[src/rtl/mdu_ctrl.sv]
// Issue/stall controller for the multiply-divide unit: launches mult/div ops,
// tracks their fixed latency, stalls dependent MDU ops and gates HI/LO writes.
module mdu_ctrl #(
  parameter int unsigned MUL_LAT = 5,
  parameter int unsigned DIV_LAT = 10
) (
  input  logic        clk,
  input  logic        reset,
  input  logic        req_valid,
  input  logic [3:0]  req_op,
  input  logic        flush,
  output logic        start,
  output logic [3:0]  mdu_op,
  output logic        hilo_we,
  output logic        busy,
  output logic        done,
  output logic        stall,
  output logic [15:0] stall_cnt
);

  typedef enum logic [1:0] {IDLE, MUL, DIV} state_t;

  localparam logic [3:0] OP_MULT  = 4'd1;
  localparam logic [3:0] OP_MULTU = 4'd2;
  localparam logic [3:0] OP_DIV   = 4'd3;
  localparam logic [3:0] OP_DIVU  = 4'd4;
  localparam logic [3:0] OP_MTHI  = 4'd7;
  localparam logic [3:0] OP_MTLO  = 4'd8;
  localparam logic [3:0] MUL_CNT  = 4'(MUL_LAT);
  localparam logic [3:0] DIV_CNT  = 4'(DIV_LAT);

  state_t      state, state_nxt;
  logic [3:0]  cnt, cnt_nxt;
  logic        issue_ok, is_mul, is_div, is_mt, is_mdu;

  function automatic logic [15:0] sat_inc(input logic [15:0] v);
    return (v == 16'hFFFF) ? v : v + 16'd1;
  endfunction

  always_comb begin
    issue_ok  = req_valid && !flush && reset && (state == IDLE);
    is_mul    = (req_op == OP_MULT) || (req_op == OP_MULTU);
    is_div    = (req_op == OP_DIV)  || (req_op == OP_DIVU);
    is_mt     = (req_op == OP_MTHI) || (req_op == OP_MTLO);
    // Ops 9..15 decode as NONE and therefore never stall.
    is_mdu    = (req_op >= 4'd1) && (req_op <= 4'd8);
    state_nxt = state;
    cnt_nxt   = cnt;
    start     = 1'b0;
    hilo_we   = 1'b0;
    done      = 1'b0;
    case (state)
      IDLE: begin
        if (issue_ok && is_mul) begin
          start     = 1'b1;
          cnt_nxt   = MUL_CNT;
          state_nxt = MUL;
        end else if (issue_ok && is_div) begin
          start     = 1'b1;
          cnt_nxt   = DIV_CNT;
          state_nxt = DIV;
        end else if (issue_ok && is_mt) begin
          hilo_we = 1'b1;
        end
      end
      MUL, DIV: begin
        cnt_nxt = cnt - 4'd1;
        if (cnt == 4'd1) begin
          done      = 1'b1;
          state_nxt = IDLE;
        end
      end
      default: state_nxt = IDLE;
    endcase
    busy   = (state != IDLE);
    mdu_op = (req_valid && (state == IDLE)) ? req_op : 4'd0;
    stall  = req_valid && busy && is_mdu;
  end

  // State, latency counter and stall statistics
  always_ff @(posedge clk) begin
    if (!reset) begin
      state     <= IDLE;
      cnt       <= 4'd0;
      stall_cnt <= 16'd0;
    end else begin
      state <= state_nxt;
      cnt   <= cnt_nxt;
      if (stall) stall_cnt <= sat_inc(stall_cnt);
    end
  end

endmodule
[config.mk]
export PLATFORM = asap7
export DESIGN_NAME = mdu_ctrl
export DESIGN_NICKNAME = d
export VERILOG_FILES = /design/src/rtl/mdu_ctrl.sv
export SDC_FILE = /design/constraint.sdc
export NUM_CORES = 1
export LEC_CHECK = 0
export ABC_CLOCK_PERIOD_IN_PS = 470
export BUFFER_PORTS_ARGS = -buffer_cell BUFx4_ASAP7_75t_R
export CAP_MARGIN = 0
export CORE_MARGIN = 1
export CORE_UTILIZATION = 50
export CORNER = BC
export CTS_CLUSTER_SIZE = 12
export DETAILED_ROUTE_END_ITERATION = 12
export PLACE_DENSITY = 0.82
export SLEW_MARGIN = 25
export SYNTH_ARGS = -nofsm -noshare
export SYNTH_HDL_FRONTEND = slang
export SYNTH_SLANG_ARGS = --single-unit
[constraint.sdc]
# times in ps, capacitances in fF
create_clock -name clk -period 470 [get_ports clk]
set_clock_uncertainty 5 [all_clocks]
set_input_delay 94 -clock clk [delete_from_list [all_inputs] [get_ports clk]]
set_output_delay 94 -clock clk [all_outputs]
set_load 3 [all_outputs]
==> flow_summary.yaml, run 1 <==
run_status:
  outcome: "finished clean"
yosys:
  ys_seq_area_frac: 0.337
  synth_fp_nets: 159
  ys_warn_count: 1
  ys_types: 30
  syn_avg_cell_area_um2: 0.126
  ys_ff_latch: 22
  syn-cell-area_um2: 19.1
  netlist_instances: 151
routing:
  wl_um: 345
  postRouteAntennaNets: 0
  drc: 0
  first_iter_violations: 36
  vias: 1423
  wl_per_cell_um: 1.51
  dr.pass1.iters: 2
  viasPerCell: 6.21
timing:
  hold_viol: 0
  rsz0062_at_grt: "false"
  layout_setup_ws_ps: 160
  tns_ps: 0
  holdWs_ps: 38.3
  min_period_over_period: 0.660
  finalSetupViolCount: 0
  max_freq_mhz: 3220
  tightest_slew_ps: 41.7
  finalMaxSlewViolations: 0
  slew_headroom: 0.870
  period_needed_ps: 310
final_layout:
  drive_gt1_frac: 0.438
  n_antenna_cell: 0
  fillCellCount: 200
  final_nets: 194
  multiInputGateArea_um2: 11.4
  final_common_cell: "BUFx4"
  layout_common_cells: "BUFx4, INVx1, DFFHQNx1"
  syn_to_final_growth_pct: 24.9
  final_area_um2: 23.8
  final-seq-area_um2: 6.42
global_routing:
  grt_usage: 0.0658
  grt_start_max_net_pins: 21
  grt-ovfl-total: 0
  grt_pass1_wl_um: 584
  grt_pass1_vias: 1377
clock_network:
  htree_levels: 1
  cts_buffer_depth: 2
  cts_setup_buffers: 0
  insertion_delay_ps: 35
  cts_sinks: 22
  cts_resized: 0
  cts-root-buf: "BUFx2"
  cts_buffers: 3
  tritoncts: "done"
  ctsHoldBuffers: 0
  clkTransAtPathRegs_ps: 28
floorplanning:
  die_x_um: 8.17
  rows: 22
  die_height_um: 8.17
  start_util: 0.526
  dieArea_um2: 66.8
  io_pins: 33
  core_area_um2: 36.2
setup_path:
  arrival_ps: 211
  worst-setup-path-type: "input port to output port"
  path_max_fanout: 5
  worstPathRequired_ps: 371
  start_kind: "input port"
  critPathCaptureType: "output port"
placed_design:
  port_buffers: 32
  dpl_cell_area_um2: 23.5
  gp_congestion: 0.525
  place_ws_ps: 160
  hpwl_um: 277
pwr:
  power.leakage_nw: 15.8
  powerDensity_nw_per_um2: 5460
  peakVddDrop_v: 0.00184
  total_power_w: 0.000130
job:
  cap_viol_max_count: 0
worst_hold_path:
  hp-class: "flop to flop"
flip-flops by register name, indices dropped and copies added, names as in the netlist:
register	cells
stall_cnt	16
cnt	4
state	2
through the flow:
stage | std cells | util
after floorplan | 151 | -
after global placement | 225 | 0.647
after detailed placement | 225 | 0.647
after CTS | 229 | 0.656
after global routing | 229 | 0.656
final | 229 | 0.656
kinds of logic after synthesis:
family / Yosys count / share of synthesized area
flip-flops: 22 / 0.337
AND/OR/NAND/NOR: 62 / 0.335
buffers and inverters: 27 / 0.0650
XOR/XNOR: 8 / 0.0673
AO/OA/AOI/OAI: 32 / 0.196
worst max-delay path, stage by stage:
cell,delay [ps]
BUFx4,19
OR3x1,29
XNOR2x2,30
AND2x2,18
BUFx4,19
final timing paths:
check	startpoint	to	slack [ps]	depth (start not counted)
max reg2reg	stall_cnt[11]$_SDFFE_PN0P_	stall_cnt[7]$_SDFFE_PN0P_	248	5
max	req_op[2]	stall	160	5
min reg2reg	stall_cnt[9]$_SDFFE_PN0P_	stall_cnt[9]$_SDFFE_PN0P_	38	1
min	stall_cnt[9]$_SDFFE_PN0P_	stall_cnt[9]$_SDFFE_PN0P_	38	1
layer usage:
layer	wire length (um)	track usage
M7	0	0
M2	135	0.141
M3	167	0.131
M4	27	0.0198
M5	14	0.0299
M6	0	0
report_power, final:
part           switching, W  internal (W)  leakage [nW]
clock             0.0000220     0.0000138         0.217
sequential       0.00000176     0.0000719          3.63
combinational    0.00000976     0.0000105          12.0
layout make-up:
type	count	area share
Clock buffer	4	0.0141
Inverter	25	0.0460
Multi-Input combinational cell	102	0.479
Sequential cell	22	0.270
Tap cell	44	0.0539
Timing Repair Buffer	32	0.137
Yosys cell counts, drive strengths merged:
master	n	share of area
OR4	7	0.041
NOR2	4	0.018
NOR3	1	0.0084
NAND2	8	0.037
AOI211	1	0.0092
OA211	7	0.043
AOI21	4	0.024
INV	25	0.057
NAND3	2	0.024
OR5	3	0.018
AO31	2	0.024
AO32	1	0.0061
AND2	13	0.060
OA21	4	0.021
OR3	6	0.028
OAI21	5	0.031
AND5	2	0.021
AND4	4	0.021
OR2	4	0.021
XNOR2	7	0.059
AND3	8	0.037
XOR2	1	0.0084
BUF	2	0.0077
DFFHQN	22	0.34
AO21	8	0.037
Power figures use the tool's default switching activity.
==> run 2: changes to the inputs <==
--- a/config.mk
+++ b/config.mk
@@ -5,7 +5,8 @@
 export SDC_FILE = /design/constraint.sdc
 export NUM_CORES = 1
 export LEC_CHECK = 0
-export ABC_CLOCK_PERIOD_IN_PS = 470
+export ABC_AREA = 1
+export ABC_CLOCK_PERIOD_IN_PS = 290
 export BUFFER_PORTS_ARGS = -buffer_cell BUFx4_ASAP7_75t_R
 export CAP_MARGIN = 0
 export CORE_MARGIN = 1
@@ -13,7 +14,7 @@
 export CORNER = BC
 export CTS_CLUSTER_SIZE = 12
 export DETAILED_ROUTE_END_ITERATION = 12
-export PLACE_DENSITY = 0.82
+export PLACE_DENSITY = 0.81
 export SLEW_MARGIN = 25
 export SYNTH_ARGS = -nofsm -noshare
 export SYNTH_HDL_FRONTEND = slang
==> constraint.sdc (replaced) <==
# times in ps, capacitances in fF
create_clock -name clk -period 290 [get_ports clk]
set_clock_uncertainty 5 [all_clocks]
set_input_delay 58 -clock clk [delete_from_list [all_inputs] [get_ports clk]]
set_output_delay 58 -clock clk [all_outputs]
set_load 3 [all_outputs]
==> flow_summary.yaml, run 2 <==
final_layout:
  top_register: "stall_cnt"
  n_antenna_cell: 0
  largest_reg_flops: 16
  final_nets: 244
  top_regs: "stall_cnt (16), cnt (4), state (2)"
  fillCellCount: 283
  syn_to_final_growth_pct: 21.0
  drive_gt1_frac: 0.336
  final_common_cell: "INVx1"
  layout_common_cells: "INVx1, BUFx4, NOR2x1"
pwr:
  power.leakage_nw: 17.4
  powerDensity_nw_per_um2: 10800
  peakVddDrop_v: 0.00285
yosys:
  ys_top_cells_by_area: "DFFHQNx1, NOR2x1, AOI21x1"
  synth_comb_area_leader: "simple AND/OR/NAND/NOR gates"
  synth-compound-area-share: 0.225
  ys_seq_area_frac: 0.278
  synth_fp_nets: 208
  syn_avg_cell_area_um2: 0.115
  synth_commonest_cells: "INVx1, NOR2x1, NAND2x1"
  synth_top_area_cell: "DFFHQNx1"
  synthArstFlopShare: 0
  ys_ff_latch: 22
  syn-cell-area_um2: 23.1
  synthAdderAreaFrac: 0
  synth_top_area_frac: 0.278
  ys_types: 22
  synthXorXnorAreaFrac: 0.0347
  synth_most_common_cell: "INVx1"
  netlist_instances: 200
  ys_warn_count: 1
  ys.flop_type: "DFFHQNx1"
  synth_simple_gate_area_frac: 0.381
setup_path:
  arrival_ps: 209
  worstPathRequired_ps: 227
  max_stage_delay_ps: 52
  critical-path-top-delay-family: "simple AND/OR/NAND/NOR gates"
  path_cells: "NAND2x2 > NOR2x1 > AND2x2 > INVx1 > NOR2x1 > BUFx4"
  critPathCaptureType: "output port"
  crit_path_top_delay_cell: "DFFHQNx1"
  path_max_fanout: 6
  start_kind: "flop"
  r2r_slack_ps: 67
  worst-setup-path-type: "flop to output port"
  path_buf_inv: 2
  crit_top_cell: "NOR2x1"
floorplanning:
  core_area_um2: 43.7
  die_x_um: 8.79
  dieArea_um2: 77.3
  io_pins: 33
  rows: 24
  start_util: 0.528
  die_height_um: 8.79
clock_network:
  cts_setup_buffers: 0
  tritoncts: "done"
  htree_levels: 1
  insertion_delay_ps: 36
  cts_buffers: 3
  cts_sinks: 22
  clkTransAtPathRegs_ps: 31
  cts-root-buf: "BUFx2"
  ctsHoldBuffers: 0
  cts_resized: 0
  cts_buffer_depth: 2
timing:
  tightest_slew_ps: 44.3
  rsz0062_at_grt: "false"
  tns_ps: 0
  min_period_over_period: 0.938
  finalMaxSlewViolations: 0
  slew_headroom: 0.862
  period_needed_ps: 272
  finalSetupViolCount: 0
  hold_viol: 0
  max_freq_mhz: 3670
  holdWs_ps: 36.4
global_routing:
  grt_pass1_wl_um: 629
  grt_pass1_vias: 1568
  grt_usage: 0.0623
  grt-ovfl-total: 0
  grt_start_max_net_pins: 15
placed_design:
  port_buffers: 32
  hpwl_um: 315
  gp_congestion: 0.492
worst_hold_path:
  hp-class: "flop to flop"
routing:
  postRouteAntennaNets: 0
  viasPerCell: 5.52
  dr.pass1.iters: 2
  wl_um: 369
  wl_per_cell_um: 1.30
  drc: 0
  vias: 1562
  first_iter_violations: 20
run_status:
  outcome: "finished clean"
job:
  cap_viol_max_count: 0
[run 2: changes by cell type in the layout (fill, tap and decap cells not counted), sizes merged, moves of 9 or more]
cell	change
NOR2	+30
INV	+11
AOI21	+15
OAI21	+9
NAND2	+23
[run 2: layout make-up]
cell class                 count  area [um^2]  share of cell area
sequential                    22         6.42               0.230
clock buffer                   3        0.219             0.00783
multi-input combinational    140         14.8               0.530
timing repair buffer          34         3.44               0.123
inverter                      35         1.59              0.0569
clock inverter                 1       0.0729             0.00261
tap                           48         1.40              0.0501
[run 2: final timing paths]
check,startpoint,to,cells past startpoint
min,stall_cnt[9]$_SDFFE_PN0P_,stall_cnt[9]$_SDFFE_PN0P_,1
max reg2reg,stall_cnt[1]$_SDFFE_PN0P_,stall_cnt[10]$_SDFFE_PN0P_,8
max,state[1]$_SDFFE_PN0P_,start,6
min reg2reg,stall_cnt[9]$_SDFFE_PN0P_,stall_cnt[9]$_SDFFE_PN0P_,1
[run 2: kinds of logic (layout without fill, tap and decap cells)]
| logic type | Yosys count | in the layout |
|---|---|---|
| buffers and inverters | 38 | 73 |
| AO/OA/AOI/OAI | 46 | 46 |
| XOR/XNOR | 5 | 5 |
| flip-flops | 22 | 22 |
| AND/OR/NAND/NOR | 89 | 89 |
[run 2: stage by stage]
step	util	area, um^2	power [W]	std cells	worst slack (ps)
6_report	0.638	27.9	0.000302	283	17.9
5_1_grt	0.638	27.9	0.000312	283	8.37
2_1_floorplan	-	23.1	0.000233	200	68.5
4_1_cts	0.638	27.9	0.000304	283	16.5
3_5_place_dp	0.632	27.6	0.000252	279	45.2
3_3_place_gp	0.632	27.6	0.000251	279	49.0
[run 2: per-layer routing]
metal  global-route usage  wire [um]  vias to the layer above  part of all wire
M4                 0.0145         20                       24             0.054
M6                      0          0                        0                 0
M3                  0.131        184                       58              0.50
M2                  0.133        147                      791              0.40
M7                      0          0                        -                 0
M1                      -          -                      689                 -
M5                 0.0213         16                        0             0.043
[run 2: report_power, final]
group	leakage [nW]	switching, W	internal, W	total [W]
sequential	3.62	0.00000803	0.000126	0.000134
clock	0.179	0.0000386	0.0000162	0.0000549
combinational	13.6	0.0000613	0.0000516	0.000113
==> run 3: changes to the inputs <==
--- a/config.mk
+++ b/config.mk
@@ -12,6 +12,7 @@
 export CORE_MARGIN = 1
 export CORE_UTILIZATION = 50
 export CORNER = BC
+export CTS_BUF_LIST = BUFx8_ASAP7_75t_R
 export CTS_CLUSTER_SIZE = 12
 export DETAILED_ROUTE_END_ITERATION = 12
 export PLACE_DENSITY = 0.81
==> flow_summary.yaml, run 3 (same netlist as run 2, synthesis figures left out) <==
run_status:
  outcome: "finished clean"
final_layout:
  final_nets: 244
  final-seq-area_um2: 6.42
  drive_gt1_frac: 0.336
  final_area_um2: 28.2
  top_regs: "stall_cnt (16), cnt (4), state (2)"
  n_antenna_cell: 0
  fillCellCount: 277
  multiInputGateArea_um2: 14.8
  final_common_cell: "INVx1"
  largest_reg_flops: 16
  top_register: "stall_cnt"
  layout_common_cells: "INVx1, BUFx4, NOR2x1"
  syn_to_final_growth_pct: 22.3
timing:
  tightest_slew_ps: 43.5
  tns_ps: 0
  min_period_over_period: 0.922
  rsz0062_at_grt: "false"
  period_needed_ps: 267
  finalMaxSlewViolations: 0
  finalSetupViolCount: 0
  slew_headroom: 0.864
  hold_viol: 0
  max_freq_mhz: 3740
routing:
  wl_m2_um: 146
  wl_m3_um: 182
  postRouteAntennaNets: 0
  wl_um: 369
  drc: 0
  wl_per_cell_um: 1.30
  viasPerCell: 5.53
  vias: 1564
  dr.pass1.iters: 3
  first_iter_violations: 18
  m4_length_um: 22
pwr:
  pwr-share-clk: 0.266
  seqPwrFrac: 0.399
  combPwrFrac: 0.335
  peakVddDrop_v: 0.00409
  powerDensity_nw_per_um2: 12000
  power.internal_w: 0.000227
  power.leakage_nw: 17.8
  p_sw_frac: 0.327
  p_sw_w: 0.000110
floorplanning:
  rows: 24
  die_x_um: 8.79
  dieArea_um2: 77.3
  die_height_um: 8.79
  io_pins: 33
  core_area_um2: 43.7
  start_util: 0.528
setup_path:
  arrival_ps: 204
  crit_start: "state[1]$_SDFFE_PN0P_"
  r2r_slack_ps: 72
  path_max_fanout: 6
  worst-setup-path-type: "flop to output port"
  critPathCaptureType: "output port"
  worstReg2RegEnd: "stall_cnt[10]$_SDFFE_PN0P_"
  crit_path_end: "start"
  reg2reg_depth: 8
  r2r-start: "stall_cnt[1]$_SDFFE_PN0P_"
  worstPathRequired_ps: 227
  start_kind: "flop"
clock_network:
  cts_setup_buffers: 0
  cts_resized: 0
  cts_buffer_depth: 2
  clkTransAtPathRegs_ps: 13
  ctsHoldBuffers: 0
  cts-root-buf: "BUFx8"
  cts_buffers: 3
  cts_sinks: 22
  htree_levels: 1
  tritoncts: "done"
  insertion_delay_ps: 35
worst_hold_path:
  whs_path_depth: 1
  hp-class: "flop to flop"
global_routing:
  grt_usage: 0.0628
  grt_pass1_vias: 1572
  grt_start_max_net_pins: 15
  grt-ovfl-total: 0
  grt_pass1_wl_um: 631
job:
  cap_viol_max_count: 0
placed_design:
  dpl_cell_area_um2: 27.6
  hpwl_um: 315
  gp_congestion: 0.492
  port_buffers: 32
## run 3: cell count changes in the layout (fill, tap and decap cells not counted)
cell,change
BUFx8,+3
BUFx2,-3
## run 3: per-layer routing
layer	track usage	part of all wire
M7	0	0
M6	0	0
M5	0.0213	0.049
M4	0.0177	0.060
M3	0.130	0.49
M2	0.134	0.40
## run 3: stage by stage
step / setup WS (ps) / utilization / std cells / power [W] / hold slack, ps
global route: 15.6 / 0.645 / 283 / 0.000347 / 36.6
CTS: 22.6 / 0.645 / 283 / 0.000340 / 35.1
floorplan: 68.5 / - / 200 / 0.000233 / 33.0
global placement: 49.0 / 0.632 / 279 / 0.000251 / 34.2
detailed placement: 45.2 / 0.632 / 279 / 0.000252 / 34.8
finish: 22.7 / 0.645 / 283 / 0.000337 / 35.6
## run 3: layout make-up
class | instances | area share
Clock buffer | 3 | 0.0186
Clock inverter | 1 | 0.00258
Inverter | 35 | 0.0563
Multi-Input combinational cell | 140 | 0.524
Sequential cell | 22 | 0.227
Tap cell | 48 | 0.0496
Timing Repair Buffer | 34 | 0.122
## run 3: how the worst min path moves through the flow
stage | startpoint | end
CTS | stall_cnt[9]$_SDFFE_PN0P_ | stall_cnt[9]$_SDFFE_PN0P_
detailed placement | stall_cnt[9]$_SDFFE_PN0P_ | stall_cnt[9]$_SDFFE_PN0P_
finish | stall_cnt[9]$_SDFFE_PN0P_ | stall_cnt[9]$_SDFFE_PN0P_
floorplan | stall_cnt[7]$_SDFFE_PN0P_ | stall_cnt[7]$_SDFFE_PN0P_
global route | stall_cnt[9]$_SDFFE_PN0P_ | stall_cnt[9]$_SDFFE_PN0P_
global placement | stall_cnt[9]$_SDFFE_PN0P_ | stall_cnt[9]$_SDFFE_PN0P_
## run 3: power groups by stage
stage,registers (W),logic [W],clock network [W]
after floorplan,0.000138,0.0000956,0
after global placement,0.000139,0.000113,0
after detailed placement,0.000139,0.000114,0
after CTS,0.000135,0.000114,0.0000912
after global routing,0.000135,0.000118,0.0000941
final,0.000135,0.000113,0.0000897
## run 3: worst max-delay path, cell delays in order, from the launching register on
cell      delay (ps)
DFFHQNx1          48
NAND2x2           24
NOR2x1            19
AND2x2            28
INVx1             16
NOR2x1            11
BUFx4             21
